**config.mk**
```make
export PLATFORM = asap7
export DESIGN_NAME = raster_dispatch_flat
export DESIGN_NICKNAME = d
export VERILOG_FILES = /design/src/rtl/raster_dispatch_pkg.sv /design/src/rtl/raster_dispatch_if.sv /design/src/rtl/raster_dispatch_tri_fifo.sv /design/src/rtl/raster_dispatch.sv /design/src/flat_wrapper.sv
export SDC_FILE = /design/constraint.sdc
export NUM_CORES = 2
export LEC_CHECK = 0
export BUFFER_PORTS_ARGS = -buffer_cell BUFx2_ASAP7_75t_R
export CORE_ASPECT_RATIO = 0.6
export CORE_MARGIN = 1.2
export CORE_UTILIZATION = 49
export CORNER = BC
export CTS_CLUSTER_SIZE = 16
export DETAILED_ROUTE_END_ITERATION = 6
export GPL_ROUTABILITY_DRIVEN = 0
export PLACE_DENSITY = 0.74
export SETUP_SLACK_MARGIN = 5.0
export SYNTH_ARGS = -nofsm -noshare
export SYNTH_HDL_FRONTEND = slang
export SYNTH_SLANG_ARGS = --single-unit
```
**constraint.sdc**
```tcl
# times in ps, capacitances in fF
create_clock -name clk -period 288 [get_ports clk]
set_input_delay 14.4 -clock clk [delete_from_list [all_inputs] [get_ports clk]]
set_output_delay 14.4 -clock clk [all_outputs]
set_load 3 [all_outputs]
```
**src/rtl/raster_dispatch_pkg.sv**
```systemverilog
// Shared types for the triangle dispatcher: vertex/triangle layout and dispatch FSM states.
package raster_dispatch_pkg;

  localparam int WORD_W = 32;
  localparam int COMP   = 3;

  // Component 0 (x) sits in the least significant word.
  typedef logic [COMP-1:0][WORD_W-1:0] vertex_t;

  // Packed so that p1 lands in the LSBs of the host bus word.
  typedef struct packed {
    vertex_t p3;
    vertex_t p2;
    vertex_t p1;
  } triangle_t;

  typedef enum logic [1:0] {
    ST_IDLE,
    ST_ISSUE,
    ST_WAIT,
    ST_RETIRE
  } dispatch_state_e;

endpackage

```
**src/rtl/raster_dispatch_if.sv**
```systemverilog
// Host-side queue port plus rasterizer start/done handshake and status, bundled for the dispatcher.
interface raster_dispatch_if
  import raster_dispatch_pkg::*;
#(
  parameter int DEPTH = 8,
  parameter int CNT_W = 32
);

  logic                      tri_valid;
  logic                      tri_ready;
  triangle_t                 tri_data;
  logic                      loop_en;
  logic                      flush;
  logic                      ru_start;
  vertex_t                   ru_p1;
  vertex_t                   ru_p2;
  vertex_t                   ru_p3;
  logic                      ru_done;
  logic                      busy;
  logic [$clog2(DEPTH):0]    fifo_count;
  logic [CNT_W-1:0]          tri_cycles;
  logic                      tri_cycles_valid;
  logic                      timeout_err;

  // Master is the host plus the rasterizer; slave is the dispatcher itself.
  modport master (
    output tri_valid, tri_data, loop_en, flush, ru_done,
    input  tri_ready, ru_start, ru_p1, ru_p2, ru_p3, busy,
           fifo_count, tri_cycles, tri_cycles_valid, timeout_err
  );

  modport slave (
    input  tri_valid, tri_data, loop_en, flush, ru_done,
    output tri_ready, ru_start, ru_p1, ru_p2, ru_p3, busy,
           fifo_count, tri_cycles, tri_cycles_valid, timeout_err
  );

endinterface

```
**src/rtl/raster_dispatch_tri_fifo.sv**
```systemverilog
// Circular triangle queue; recirc moves the head entry to the tail without changing the count.
module tri_fifo
  import raster_dispatch_pkg::*;
#(
  parameter int DEPTH = 8
) (
  input  logic                   clk,
  input  logic                   areset_n,
  input  logic                   i_push,
  input  logic                   i_pop,
  input  logic                   i_recirc,
  input  logic                   i_clear,
  input  triangle_t              i_data,
  output triangle_t              o_head,
  output logic [$clog2(DEPTH):0] o_count
);

  localparam int PW = $clog2(DEPTH);

  triangle_t       r_mem [DEPTH];
  logic [PW-1:0]   r_wr_ptr;
  logic [PW-1:0]   r_rd_ptr;
  logic [PW:0]     r_count;

  always_ff @(posedge clk) begin
    if (!i_clear) begin
      if (i_recirc)
        r_mem[r_wr_ptr] <= r_mem[r_rd_ptr];
      else if (i_push)
        r_mem[r_wr_ptr] <= i_data;
    end
  end

  // DEPTH is a power of two, so pointer wrap is plain overflow.
  always_ff @(posedge clk or negedge areset_n) begin
    if (!areset_n) begin
      r_wr_ptr <= '0;
      r_rd_ptr <= '0;
      r_count  <= '0;
    end else if (i_clear) begin
      r_wr_ptr <= '0;
      r_rd_ptr <= '0;
      r_count  <= '0;
    end else if (i_recirc) begin
      r_wr_ptr <= r_wr_ptr + PW'(1);
      r_rd_ptr <= r_rd_ptr + PW'(1);
    end else begin
      if (i_push)
        r_wr_ptr <= r_wr_ptr + PW'(1);
      if (i_pop)
        r_rd_ptr <= r_rd_ptr + PW'(1);
      r_count <= r_count + (PW+1)'(i_push) - (PW+1)'(i_pop);
    end
  end

  assign o_head  = r_mem[r_rd_ptr];
  assign o_count = r_count;

endmodule

```
**src/rtl/raster_dispatch.sv**
```systemverilog
// Dispatches queued triangles one at a time to the rasterizer, with replay, flush,
// per-triangle cycle measurement and a done-timeout watchdog.
module raster_dispatch
  import raster_dispatch_pkg::*;
#(
  parameter int DEPTH   = 8,
  parameter int CNT_W   = 32,
  parameter int TIMEOUT = 1048576
) (
  input  logic              clk,
  input  logic              areset_n,
  raster_dispatch_if.slave  bus
);

  localparam int CW = $clog2(DEPTH) + 1;
  localparam logic [CNT_W-1:0] TIMEOUT_C = CNT_W'(TIMEOUT);

  dispatch_state_e  r_state;
  dispatch_state_e  w_next;
  logic [CNT_W-1:0] r_counter;
  logic [CNT_W-1:0] w_cnt_inc;
  logic [CNT_W-1:0] r_tri_cycles;
  logic             r_tri_cycles_valid;
  logic             r_flush_pending;
  logic             r_timed_out;
  logic             r_timeout_err;
  vertex_t          r_p1;
  vertex_t          r_p2;
  vertex_t          r_p3;

  triangle_t        w_head;
  logic [CW-1:0]    w_count;
  logic             w_flush_any;
  logic             w_recirc;
  logic             w_clear;
  logic             w_pop;
  logic             w_push;
  logic             w_ready;
  logic             w_expired;

  // Host pushes are blocked while a flush is outstanding or the head is recirculating.
  always_comb begin
    w_cnt_inc   = (r_counter == '1) ? r_counter : r_counter + CNT_W'(1);
    w_flush_any = bus.flush || r_flush_pending;
    w_recirc    = (r_state == ST_RETIRE) && bus.loop_en && !r_timed_out && !w_flush_any;
    w_clear     = ((r_state == ST_IDLE) && bus.flush) || ((r_state == ST_RETIRE) && w_flush_any);
    w_pop       = (r_state == ST_RETIRE) && !w_recirc && !w_clear;
    w_ready     = ((w_count < CW'(DEPTH)) || w_pop) && !w_recirc && !w_flush_any;
    w_push      = bus.tri_valid && w_ready;
    w_expired   = (r_state == ST_WAIT) && !bus.ru_done && (r_counter == TIMEOUT_C);
  end

  always_comb begin
    w_next = r_state;
    case (r_state)
      ST_IDLE:   if ((w_count != '0) && !bus.flush) w_next = ST_ISSUE;
      ST_ISSUE:  w_next = ST_WAIT;
      ST_WAIT:   if (bus.ru_done || w_expired) w_next = ST_RETIRE;
      ST_RETIRE: w_next = ST_IDLE;
      default:   w_next = ST_IDLE;
    endcase
  end

  always_ff @(posedge clk or negedge areset_n) begin
    if (!areset_n) begin
      r_state            <= ST_IDLE;
      r_counter          <= '0;
      r_tri_cycles       <= '0;
      r_tri_cycles_valid <= 1'b0;
      r_flush_pending    <= 1'b0;
      r_timed_out        <= 1'b0;
      r_timeout_err      <= 1'b0;
      r_p1               <= '0;
      r_p2               <= '0;
      r_p3               <= '0;
    end else begin
      r_state            <= w_next;
      r_tri_cycles_valid <= 1'b0;
      if ((r_state == ST_ISSUE || r_state == ST_WAIT) && bus.flush)
        r_flush_pending <= 1'b1;
      else if (r_state == ST_RETIRE)
        r_flush_pending <= 1'b0;
      case (r_state)
        ST_IDLE: begin
          if (w_next == ST_ISSUE) begin
            r_p1 <= w_head.p1;
            r_p2 <= w_head.p2;
            r_p3 <= w_head.p3;
          end
        end
        ST_ISSUE: begin
          r_counter   <= CNT_W'(1);
          r_timed_out <= 1'b0;
        end
        ST_WAIT: begin
          r_counter <= w_cnt_inc;
          // The done cycle itself is counted in the reported latency.
          if (bus.ru_done) begin
            r_tri_cycles       <= w_cnt_inc;
            r_tri_cycles_valid <= 1'b1;
          end else if (w_expired) begin
            r_timed_out   <= 1'b1;
            r_timeout_err <= 1'b1;
          end
        end
        default: ;
      endcase
    end
  end

  tri_fifo #(.DEPTH(DEPTH)) u_fifo (
    .clk      (clk),
    .areset_n (areset_n),
    .i_push   (w_push),
    .i_pop    (w_pop),
    .i_recirc (w_recirc),
    .i_clear  (w_clear),
    .i_data   (bus.tri_data),
    .o_head   (w_head),
    .o_count  (w_count)
  );

  assign bus.tri_ready        = w_ready;
  assign bus.ru_start         = (r_state == ST_ISSUE);
  assign bus.ru_p1            = r_p1;
  assign bus.ru_p2            = r_p2;
  assign bus.ru_p3            = r_p3;
  assign bus.busy             = (r_state != ST_IDLE);
  assign bus.fifo_count       = w_count;
  assign bus.tri_cycles       = r_tri_cycles;
  assign bus.tri_cycles_valid = r_tri_cycles_valid;
  assign bus.timeout_err      = r_timeout_err;

endmodule

```
**src/flat_wrapper.sv**
```systemverilog
// flat-port wrapper written by rule: the top's interface ports become plain ports
module raster_dispatch_flat import raster_dispatch_pkg::*;
#(
  parameter int DEPTH   = 8,
  parameter int CNT_W   = 32,
  parameter int TIMEOUT = 1048576
)
  (clk, areset_n, bus_tri_valid, bus_tri_data, bus_loop_en, bus_flush, bus_ru_done, bus_tri_ready, bus_ru_start, bus_ru_p1, bus_ru_p2, bus_ru_p3, bus_busy, bus_fifo_count, bus_tri_cycles, bus_tri_cycles_valid, bus_timeout_err);
  raster_dispatch_if #(.DEPTH(DEPTH), .CNT_W(CNT_W)) bus_i ();
  input  logic clk;
  input  logic areset_n;
  input wire logic [$bits(bus_i.tri_valid)-1:0] bus_tri_valid;
  input wire logic [$bits(bus_i.tri_data)-1:0] bus_tri_data;
  input wire logic [$bits(bus_i.loop_en)-1:0] bus_loop_en;
  input wire logic [$bits(bus_i.flush)-1:0] bus_flush;
  input wire logic [$bits(bus_i.ru_done)-1:0] bus_ru_done;
  output wire logic [$bits(bus_i.tri_ready)-1:0] bus_tri_ready;
  output wire logic [$bits(bus_i.ru_start)-1:0] bus_ru_start;
  output wire logic [$bits(bus_i.ru_p1)-1:0] bus_ru_p1;
  output wire logic [$bits(bus_i.ru_p2)-1:0] bus_ru_p2;
  output wire logic [$bits(bus_i.ru_p3)-1:0] bus_ru_p3;
  output wire logic [$bits(bus_i.busy)-1:0] bus_busy;
  output wire logic [$bits(bus_i.fifo_count)-1:0] bus_fifo_count;
  output wire logic [$bits(bus_i.tri_cycles)-1:0] bus_tri_cycles;
  output wire logic [$bits(bus_i.tri_cycles_valid)-1:0] bus_tri_cycles_valid;
  output wire logic [$bits(bus_i.timeout_err)-1:0] bus_timeout_err;
  assign bus_i.tri_valid = bus_tri_valid;
  assign bus_i.tri_data = bus_tri_data;
  assign bus_i.loop_en = bus_loop_en;
  assign bus_i.flush = bus_flush;
  assign bus_i.ru_done = bus_ru_done;
  assign bus_tri_ready = bus_i.tri_ready;
  assign bus_ru_start = bus_i.ru_start;
  assign bus_ru_p1 = bus_i.ru_p1;
  assign bus_ru_p2 = bus_i.ru_p2;
  assign bus_ru_p3 = bus_i.ru_p3;
  assign bus_busy = bus_i.busy;
  assign bus_fifo_count = bus_i.fifo_count;
  assign bus_tri_cycles = bus_i.tri_cycles;
  assign bus_tri_cycles_valid = bus_i.tri_cycles_valid;
  assign bus_timeout_err = bus_i.timeout_err;
  raster_dispatch #(.DEPTH(DEPTH), .CNT_W(CNT_W), .TIMEOUT(TIMEOUT)) u_core (.clk(clk), .areset_n(areset_n), .bus(bus_i));
endmodule
```
**asap7_excerpts/config.mk**
```make
# From asap7/config.mk (excerpt)
# The design's config.mk overrides what is set with ?=.
export DONT_USE_CELLS          = *x1p*_ASAP7* *xp*_ASAP7*
export DONT_USE_CELLS          += SDF* ICG*
export PLACE_DENSITY ?= 0.60
export MIN_ROUTING_LAYER       ?= M2
export MIN_CLK_ROUTING_LAYER   ?= M4
export MAX_ROUTING_LAYER       ?= M7
```
**asap7_excerpts/tech.lef**
```lef
# From asap7/lef/asap7_tech_1x_201209.lef (excerpt)
LAYER M1
  TYPE ROUTING ;
  DIRECTION VERTICAL ;
  PITCH 0.036 ;
  WIDTH 0.018 ;
END M1
LAYER M2
  TYPE ROUTING ;
  DIRECTION HORIZONTAL ;
  WIDTH 0.018 ;
  PITCH 0.045 0.036 ;
END M2
LAYER M3
  TYPE ROUTING ;
  DIRECTION VERTICAL ;
  PITCH 0.036 ;
  WIDTH 0.018 ;
END M3
LAYER M4
  TYPE ROUTING ;
  DIRECTION HORIZONTAL ;
  PITCH 0.048 ;
  WIDTH 0.024 ;
END M4
LAYER M5
  TYPE ROUTING ;
  DIRECTION VERTICAL ;
  PITCH 0.048 ;
  WIDTH 0.024 ;
END M5
LAYER M6
  TYPE ROUTING ;
  DIRECTION HORIZONTAL ;
  PITCH 0.064 ;
  WIDTH 0.032 ;
END M6
LAYER M7
  TYPE ROUTING ;
  DIRECTION VERTICAL ;
  PITCH 0.064 ;
  WIDTH 0.032 ;
  TYPE ROUTING ;
  DIRECTION VERTICAL ;
END M7
# From asap7/lef/asap7sc7p5t_28_R_1x_220121a.lef (excerpt)
SITE asap7sc7p5t
  CLASS CORE ;
  SIZE 0.054 BY 0.270 ;
END asap7sc7p5t
```
**asap7_excerpts/setRC.tcl**
```tcl
# From asap7/setRC.tcl (excerpt)
# kohm/um and fF/um, for estimates until the routed wires are extracted.
set_layer_rc -layer M2 -resistance 4.62311E-02 -capacitance 1.84542E-01
set_layer_rc -layer M3 -resistance 3.63251E-02 -capacitance 1.53955E-01
set_layer_rc -layer M4 -resistance 2.03083E-02 -capacitance 1.89434E-01
set_layer_rc -layer M5 -resistance 1.93005E-02 -capacitance 1.71593E-01
set_layer_rc -layer M6 -resistance 1.18619E-02 -capacitance 1.76146E-01
set_layer_rc -layer M7 -resistance 1.25311E-02 -capacitance 1.47030E-01
set_wire_rc -signal -resistance 3.23151E-02 -capacitance 1.73323E-01
set_wire_rc -clock -resistance 5.13971E-02 -capacitance 1.44549E-01
```
**asap7_excerpts/cells.lib**
```liberty
/* Excerpt of the cell library that the flow read, with its values unchanged. It holds, for a
   selection of cell families, the type with the most instances after synthesis. It also covers part
   of the worst setup path after synthesis. Some of that path's arcs have their delay table, with
   only the index points near the path's slews and loads. Of an arc's conditions, only those that
   set its delay on the path are kept. All files have the units and conditions of the first. Other
   cells, attributes and tables are omitted. */
/* asap7/lib/NLDM/asap7sc7p5t_AO_RVT_FF_nldm_211120.lib.gz */
library (asap7sc7p5t_AO_RVT_FF_nldm_211120) {
  delay_model : table_lookup;
  capacitive_load_unit (1,ff);
  leakage_power_unit : "1pW";
  time_unit : "1ps";
  voltage_unit : "1V";
  nom_temperature : 0;
  nom_voltage : 0.77;
  operating_conditions (PVT_0P77V_0C) {
    process : 1;
    temperature : 0;
    voltage : 0.77;
  }
  lu_table_template (delay_template_7x7_x1) {
    variable_1 : input_net_transition;
    variable_2 : total_output_net_capacitance;
  }
  cell (AOI21x1_ASAP7_75t_R) {
    area : 0.11664;
    pin (Y) {
      direction : output;
      function : "(!A1 * !B) + (!A2 * !B)";
      max_capacitance : 23.04;
      timing () {
        related_pin : "B";
        timing_sense : negative_unate;
        timing_type : combinational;
        when : "(A1 * !A2)";
        cell_fall (delay_template_7x7_x1) {
          index_1 ("10, 20");
          index_2 ("0.72, 1.44, 2.88");
          values ( \
            "6.48864, 8.12205, 10.7903", \
            "8.177, 10.2935, 13.6661" \
          );
        }
      }
    }
    pin (A1) {
      direction : input;
      capacitance : 1.23979;
      rise_capacitance : 1.22328;
      fall_capacitance : 1.23979;
    }
    pin (A2) {
      direction : input;
      capacitance : 1.08977;
      rise_capacitance : 1.08884;
      fall_capacitance : 1.08977;
    }
    pin (B) {
      direction : input;
      capacitance : 1.24162;
      rise_capacitance : 1.24162;
      fall_capacitance : 1.23913;
    }
  }
}
/* asap7/lib/NLDM/asap7sc7p5t_INVBUF_RVT_FF_nldm_220122.lib.gz */
library (asap7sc7p5t_INVBUF_RVT_FF_nldm_211120) {
  lu_table_template (delay_template_7x7_x1) {
    variable_1 : input_net_transition;
    variable_2 : total_output_net_capacitance;
  }
  cell (BUFx3_ASAP7_75t_R) {
    area : 0.08748;
    pin (Y) {
      direction : output;
      function : "A";
      max_capacitance : 92.16;
      timing () {
        related_pin : "A";
        timing_sense : positive_unate;
        timing_type : combinational;
        cell_rise (delay_template_7x7_x1) {
          index_1 ("10, 20, 40");
          index_2 ("2.88, 5.76, 11.52, 23.04");
          values ( \
            "14.7776, 17.6644, 22.9715, 33.2555", \
            "17.495, 20.3944, 25.6585, 35.9459", \
            "21.1285, 24.0605, 29.4169, 39.6587" \
          );
        }
      }
    }
    pin (A) {
      direction : input;
      capacitance : 0.693513;
      rise_capacitance : 0.693366;
      fall_capacitance : 0.693513;
    }
  }
}
/* asap7/lib/NLDM/asap7sc7p5t_OA_RVT_FF_nldm_211120.lib.gz */
library (asap7sc7p5t_OA_RVT_FF_nldm_211120) {
  cell (OA21x2_ASAP7_75t_R) {
    area : 0.10206;
    leakage_power () {
      value : 118.393;
    }
    pin (Y) {
      direction : output;
      function : "(A1 * B) + (A2 * B)";
      max_capacitance : 92.16;
    }
    pin (A1) {
      direction : input;
      capacitance : 0.618357;
      rise_capacitance : 0.61012;
      fall_capacitance : 0.618357;
    }
    pin (A2) {
      direction : input;
      capacitance : 0.64849;
      rise_capacitance : 0.64849;
      fall_capacitance : 0.648421;
    }
    pin (B) {
      direction : input;
      capacitance : 0.636321;
      rise_capacitance : 0.636321;
      fall_capacitance : 0.629252;
    }
  }
}
/* asap7/lib/NLDM/asap7sc7p5t_SIMPLE_RVT_FF_nldm_211120.lib.gz */
library (asap7sc7p5t_SIMPLE_RVT_FF_nldm_250407) {
  lu_table_template (delay_template_7x7) {
    variable_1 : input_net_transition;
    variable_2 : total_output_net_capacitance;
  }
  cell (AND4x1_ASAP7_75t_R) {
    area : 0.10206;
    pin (Y) {
      direction : output;
      function : "(A * B * C * D)";
      max_capacitance : 46.08;
      timing () {
        related_pin : "D";
        timing_sense : positive_unate;
        timing_type : combinational;
        cell_rise (delay_template_7x7) {
          index_1 ("10, 20");
          index_2 ("0.72, 1.44");
          values ( \
            "22.1376, 25.022", \
            "23.1777, 26.0617" \
          );
        }
      }
    }
    pin (A) {
      direction : input;
      capacitance : 0.65759;
      rise_capacitance : 0.656388;
      fall_capacitance : 0.65759;
    }
    pin (B) {
      direction : input;
      capacitance : 0.613859;
      rise_capacitance : 0.613859;
      fall_capacitance : 0.603316;
    }
    pin (C) {
      direction : input;
      capacitance : 0.612111;
      rise_capacitance : 0.612111;
      fall_capacitance : 0.600632;
    }
    pin (D) {
      direction : input;
      capacitance : 0.630056;
      rise_capacitance : 0.630056;
      fall_capacitance : 0.617848;
    }
  }
  cell (NAND2x1_ASAP7_75t_R) {
    area : 0.08748;
    cell_leakage_power : 73.0228;
    leakage_power () {
      value : 73.0228;
    }
    pin (Y) {
      direction : output;
      function : "(!A) + (!B)";
      max_capacitance : 46.08;
    }
    pin (A) {
      direction : input;
      capacitance : 1.07898;
      rise_capacitance : 1.07898;
      fall_capacitance : 1.04531;
    }
    pin (B) {
      direction : input;
      capacitance : 1.08055;
      rise_capacitance : 1.07894;
      fall_capacitance : 1.08055;
    }
  }
  cell (NAND3x1_ASAP7_75t_R) {
    area : 0.16038;
    pin (Y) {
      direction : output;
      function : "(!A) + (!B) + (!C)";
      max_capacitance : 46.08;
      timing () {
        related_pin : "B";
        timing_sense : negative_unate;
        timing_type : combinational;
        cell_rise (delay_template_7x7) {
          index_1 ("5, 10, 20, 40");
          index_2 ("0.72, 1.44, 2.88, 5.76");
          values ( \
            "9.29711, 11.3301, 15.2673, 22.9821", \
            "10.8462, 12.8956, 16.8746, 24.6439", \
            "13.9325, 16.2046, 20.2144, 28.0145", \
            "18.5257, 21.4435, 26.4983, 34.9429" \
          );
        }
      }
    }
    pin (A) {
      direction : input;
      capacitance : 1.42068;
      rise_capacitance : 1.41627;
      fall_capacitance : 1.42068;
    }
    pin (B) {
      direction : input;
      capacitance : 1.38196;
      rise_capacitance : 1.38196;
      fall_capacitance : 1.33708;
    }
    pin (C) {
      direction : input;
      capacitance : 1.33341;
      rise_capacitance : 1.33341;
      fall_capacitance : 1.28371;
    }
  }
  cell (OR2x2_ASAP7_75t_R) {
    area : 0.08748;
    pin (Y) {
      direction : output;
      function : "(A) + (B)";
      max_capacitance : 92.16;
      timing () {
        related_pin : "A";
        timing_sense : positive_unate;
        timing_type : combinational;
        cell_fall (delay_template_7x7) {
          index_1 ("20, 40");
          index_2 ("1.44, 2.88");
          values ( \
            "20.041, 22.4971", \
            "23.4809, 26.0188" \
          );
        }
      }
    }
    pin (A) {
      direction : input;
      capacitance : 0.574119;
      rise_capacitance : 0.561511;
      fall_capacitance : 0.574119;
    }
    pin (B) {
      direction : input;
      capacitance : 0.572042;
      rise_capacitance : 0.572042;
      fall_capacitance : 0.571471;
    }
  }
}
/* asap7/lib/NLDM/asap7sc7p5t_SEQ_RVT_FF_nldm_220123.lib */
library (asap7sc7p5t_SEQ_RVT_FF_nldm_220123) {
  lu_table_template (delay_template_7x7) {
    variable_1 : input_net_transition;
    variable_2 : total_output_net_capacitance;
  }
  cell (DFFASRHQNx1_ASAP7_75t_R) {
    area : 0.37908;
    pin (QN) {
      direction : output;
      function : "IQN";
      max_capacitance : 46.08;
      timing () {
        related_pin : "CLK";
        timing_sense : non_unate;
        timing_type : rising_edge;
        cell_fall (delay_template_7x7) {
          index_1 ("5, 10");
          index_2 ("2.88, 5.76");
          values ( \
            "46.7566, 56.3899", \
            "48.2945, 57.9249" \
          );
        }
      }
    }
    pin (CLK) {
      direction : input;
      capacitance : 0.503152;
      rise_capacitance : 0.503152;
      fall_capacitance : 0.502958;
    }
    pin (D) {
      direction : input;
      capacitance : 0.623429;
      rise_capacitance : 0.623429;
      fall_capacitance : 0.620511;
    }
    pin (RESETN) {
      direction : input;
      capacitance : 0.802909;
      rise_capacitance : 0.802909;
      fall_capacitance : 0.800303;
    }
    pin (SETN) {
      direction : input;
      capacitance : 1.16446;
      rise_capacitance : 1.16211;
      fall_capacitance : 1.16446;
    }
    ff (IQN,IQNN) {
      clear : "!SETN";
      clocked_on : "CLK";
      next_state : "!D";
      preset : "!RESETN";
    }
  }
  cell (DFFHQNx1_ASAP7_75t_R) {
    area : 0.2916;
    leakage_power () {
      value : 150.698;
    }
    pin (QN) {
      direction : output;
      function : "IQN";
      max_capacitance : 46.08;
    }
    pin (CLK) {
      direction : input;
      capacitance : 0.52201;
      rise_capacitance : 0.517449;
      fall_capacitance : 0.52201;
    }
    pin (D) {
      direction : input;
      capacitance : 0.62135;
      rise_capacitance : 0.62135;
      fall_capacitance : 0.619256;
    }
    ff (IQN,IQNN) {
      clocked_on : "CLK";
      next_state : "!D";
    }
  }
}
```
### Use of the excerpt's cells after synthesis

Instances and area
* NAND2x1: count 3476, total area 304.080 µm²
* OA21x2: count 2334, total area 238.208 µm²
* DFFHQNx1: count 2304, total area 671.846 µm²
* DFFASRHQNx1: count 368, total area 139.501 µm²
* BUFx3: count 344, total area 30.093 µm²
* OR2x2: count 13, total area 1.137 µm²
* AOI21x1: count 11, total area 1.283 µm²
* AND4x1: count 10, total area 1.021 µm²
* NAND3x1: count 1, total area 0.160 µm²
* types not in the excerpt (35): count 5406, total area 436.744 µm²
* all cells: count 14267, total area 1824.075 µm²

### Slew, load and delay along the worst setup path after synthesis

Ideal clock, no wire load.

* kind: register to register
* launch clock arrival: 0.0 ps

Arcs
* DFFASRHQNx1: timing arc CLK to QN, edge in and out rise to fall, input slew 0.0 ps, fanout 6, load capacitance 4.03 fF, arc delay 49.1 ps
* OR2x2: timing arc A to Y, edge in and out fall to fall, input slew 32.3 ps, fanout 4, load capacitance 2.38 fF, arc delay 23.8 ps
* OR4x1: timing arc D to Y, edge in and out fall to fall, input slew 10.9 ps, fanout 1, load capacitance 0.69 fF, arc delay 26.3 ps
* BUFx3: timing arc A to Y, edge in and out fall to fall, input slew 9.8 ps, fanout 7, load capacitance 6.85 fF, arc delay 19.0 ps
* NAND3x1: timing arc B to Y, edge in and out fall to rise, input slew 14.5 ps, fanout 3, load capacitance 2.08 fF, arc delay 16.2 ps
* BUFx3: timing arc A to Y, edge in and out rise to rise, input slew 23.8 ps, fanout 10, load capacitance 6.82 fF, arc delay 22.1 ps
* BUFx3: timing arc A to Y, edge in and out rise to rise, input slew 17.0 ps, fanout 10, load capacitance 7.08 fF, arc delay 20.8 ps
* AOI21x1: timing arc B to Y, edge in and out rise to fall, input slew 17.4 ps, fanout 1, load capacitance 2.24 fF, arc delay 11.5 ps
* FAx1: timing arc B to CON, edge in and out fall to rise, input slew 16.0 ps, fanout 1, load capacitance 1.01 fF, arc delay 19.7 ps
* XNOR2x2: timing arc B to Y, edge in and out rise to rise, input slew 32.1 ps, fanout 2, load capacitance 1.71 fF, arc delay 27.0 ps
* AND4x1: timing arc D to Y, edge in and out rise to rise, input slew 10.3 ps, fanout 1, load capacitance 0.63 fF, arc delay 21.8 ps
* AO21x1: timing arc B to Y, edge in and out rise to rise, input slew 10.4 ps, fanout 1, load capacitance 0.62 fF, arc delay 11.6 ps

* data arrival time: 268.7 ps
* data required time: 273.2 ps
* slack: 4.5 ps

==> results.py <==
metrics = {
    "run_status": {
        "outcome": "complete, but fails checks",
        "violations": "setup timing",
    },
    "worst_setup_path": {
        "startpoint_type": "flop",
        "critPathRequiredTime_ps": 381,
        "r2r-start": "u_core.r_state[1]",
        "rr_endpoint": "u_core.u_fifo.r_mem[1][266]",
        "crit_fanout": 21,
        "r2r_cells": 12,
        "worstSetupPathType": "flop to flop",
        "cp.arrival_ps": 399,
        "endpoint_kind": "flop",
        "r2r_slack_ps": -19,
    },
    "floorplanning": {
        "die_w_um": 81.2,
        "core_um2": 3700,
        "std_cell_rows": 174,
        "start_util": 0.493,
        "io_pins": 623,
        "die-area_um2": 4030,
        "dieHeight_um": 49.7,
    },
    "placement": {
        "hpwl_um": 29800,
        "numPlacedInstances": 15551,
        "dp_slack_ps": -1.24,
        "portBuffers": 622,
    },
    "clock_network": {
        "clock_path_buffers": 4,
        "clk_latency_ps": 107,
        "cts_tree": "built",
        "cts-root-buf": "BUFx16f",
        "cts_buffers": 193,
        "htreeDepth": 4,
        "clkTransAtPathRegs_ps": 11,
        "cts_sinks": 2672,
    },
    "power": {
        "p_per_area_nw_per_um2": 25200,
        "netSwitchingFraction": 0.309,
        "switchingPower_mw": 17.1,
        "power.leakage_nw": 1670,
        "clock_power_share": 0.259,
        "power_frac_seq": 0.391,
        "intPower_mw": 38.3,
        "vdd_drop_max_v": 0.0107,
        "totalPowerFinal_mw": 55.4,
        "p_comb_frac": 0.350,
    },
    "yosys": {
        "synth_area_per_cell_um2": 0.128,
        "synth_warnings": 1,
        "syn_inst": 14267,
        "seq_area_frac_synth": 0.445,
        "syn_area_um2": 1820,
        "ys_seq_elements": 2672,
        "ys.flop_type": "DFFHQNx1",
        "ys_types": 44,
        "async_flop_share": 0.138,
    },
    "drt": {
        "ant_nets": 0,
        "drtIter0Drc": 3155,
        "drc_errors": 0,
        "drt_pre_antenna_iters": 6,
        "post_drt_wl_per_cell_um": 2.66,
        "vias": 142587,
        "postRouteWirelength_um": 48000,
        "viasPerCell": 7.91,
    },
    "sta": {
        "slew_viol_final": 0,
        "slew_headroom": 0.271,
        "finalSetupViolations": 1620,
        "rsz0062_at_grt": "true",
        "hold_viol_final": 0,
        "setup_tns_ps": -8440,
        "tightest_slew_ps": 233,
        "final.period_utilization": 1.07,
        "worst_slack_ps": -18.8,
        "final.min_clock_period_ps": 307,
        "final.setup_skew_ps": 13.0,
        "fmax_ghz": 3.26,
    },
    "finish": {
        "nets": 17632,
        "layout_commonest_cell": "NAND2x1",
        "final_cell_mix": "NAND2x1 (3,453), BUFx2 (2,678), OA21x2 (2,334)",
        "final_core_util": 0.595,
        "drive_gt1_frac": 0.440,
        "syn_to_final_growth_pct": 20.5,
        "antennaDiodeCount": 0,
        "fin_cells": 18019,
    },
    "hold_path": {
        "hold_start": "bus_tri_data[232]",
        "min_path_cells": 9,
        "hold_class": "primary input to flop",
        "min_to": "u_core.u_fifo.r_mem[3][232]",
    },
    "global_routing": {
        "grt_pass1_wl_um": 70700,
        "grtUsageTotal": 0.136,
        "grt_max_degree": 59,
        "overflow": 0,
        "grt_pass1_vias": 122862,
    },
    "flow_run": {
        "max-cap-violations": 0,
    },
}
## critical path, stage by stage (launching register included)
cell and delay (ps):
DFFASRHQNx1 43, BUFx3 18, NOR2x2 8, AND4x2 30
AOI21x1 15, BUFx3 18, OR4x2 37, BUFx6f 18
BUFx12f 13, BUFx6f 21, BUFx6f 21, NAND2x1 13
OA21x2 17
## registers in the layout, summed over array words and instances (netlist names), 3 cells and up
| name | cells |
|---|---|
| u_core.u_fifo.r_mem | 2304 |
| u_core.bus.ru_p1 | 96 |
| u_core.bus.ru_p2 | 96 |
| u_core.bus.ru_p3 | 96 |
| u_core.bus.tri_cycles | 32 |
| u_core.r_counter | 32 |
| u_core.u_fifo.o_count | 4 |
| u_core.u_fifo.r_rd_ptr | 3 |
| u_core.u_fifo.r_wr_ptr | 3 |
## power groups by stage
stage	combinational (mW)	sequential, mW	clock [mW]
finish	19.4	21.7	14.3
global route	20.1	21.8	14.8
CTS	19.0	21.6	14.3
detailed placement	17.9	22.1	0
global placement	17.8	22.1	0
floorplan	14.8	21.9	0
## cells in the mapped netlist (all sizes together) (7+ instances only)
| library cell | n | area (µm²) |
|---|---|---|
| AND2 | 22 | 1.98 |
| AND3 | 591 | 51.7 |
| AND4 | 10 | 1.02 |
| AO21 | 604 | 53.0 |
| AOI21 | 11 | 1.28 |
| AOI22 | 7 | 1.02 |
| BUF | 1122 | 88.6 |
| DFFASRHQN | 368 | 140 |
| DFFHQN | 2304 | 672 |
| INV | 1509 | 66.0 |
| NAND2 | 3476 | 304 |
| NOR2 | 16 | 1.40 |
| OA21 | 2334 | 238 |
| OA211 | 1166 | 136 |
| OAI21 | 22 | 2.57 |
| OAI22 | 9 | 1.31 |
| OR2 | 13 | 1.14 |
| OR3 | 609 | 53.3 |
| OR4 | 18 | 1.84 |
| XNOR2 | 14 | 2.27 |
## kinds of logic after synthesis
group | Yosys count | synth area share
adders and majority gates | 3 | 0.000256
DFF | 2672 | 0.445
xor gates and xnor gates | 18 | 0.00161
buffers and inverters | 2631 | 0.0848
AOI/OAI and AO/OA | 4173 | 0.239
and+or+nand+nor | 4769 | 0.229
other | 1 | 0.0000240
## how the worst max path moves through the flow
stage / from / end / slack, ps / cells past startpoint
2_1_floorplan: u_core.r_state[0] / u_core.u_fifo.o_count[2] / 7 / 11
3_3_place_gp: u_core.u_fifo.r_rd_ptr[0] / u_core.u_fifo.r_mem[0][278] / -0.9 / 8
3_5_place_dp: u_core.u_fifo.r_rd_ptr[0] / u_core.u_fifo.r_mem[0][278] / -1 / 8
4_1_cts: u_core.r_state[1] / u_core.u_fifo.r_mem[5][245] / -14 / 12
5_1_grt: u_core.r_state[1] / u_core.u_fifo.r_mem[1][268] / -25 / 12
6_report: u_core.r_state[1] / u_core.u_fifo.r_mem[1][266] / -19 / 12
## final cells by class
cell class / instances / area [µm²]
inverter: 1509 / 66.4
tap: 612 / 17.8
clock inverter: 9 / 2.51
timing repair buffer: 3629 / 335
multi-input combinational: 8964 / 863
fill: 16777 / 1500
sequential: 2672 / 811
tie: 368 / 16.1
clock buffer: 256 / 87.0
## through the flow
| step | hold slack (ps) | cell area, µm² |
|---|---|---|
| detailed placement | 18.9 | 1910 |
| finish | 24.1 | 2200 |
| global placement | 19.3 | 1910 |
| floorplan | -2.50 | 1840 |
| global route | 9.47 | 2200 |
| CTS | 0.0653 | 2190 |
## metal layers
layer	vias to the layer above	part of all wire	track usage	routed length [µm]
M1	52678	-	-	-
M2	77730	0.37	0.345	17800
M3	10945	0.46	0.264	22100
M4	1206	0.14	0.0329	6630
M5	22	0.030	0.0251	1430
M6	6	0.00023	0.0000151	11
M7	-	0.00019	0.000163	9
## timing repair
item                                     CTS  global route
hold endpoints to repair                2882             0
endpoints found under the setup margin  1888          2300
setup buffers                             86            33
pin swaps                                 83            52
gates cloned                              82            14
hold buffers                            1996             0
Power figures use the tool's default switching activity.
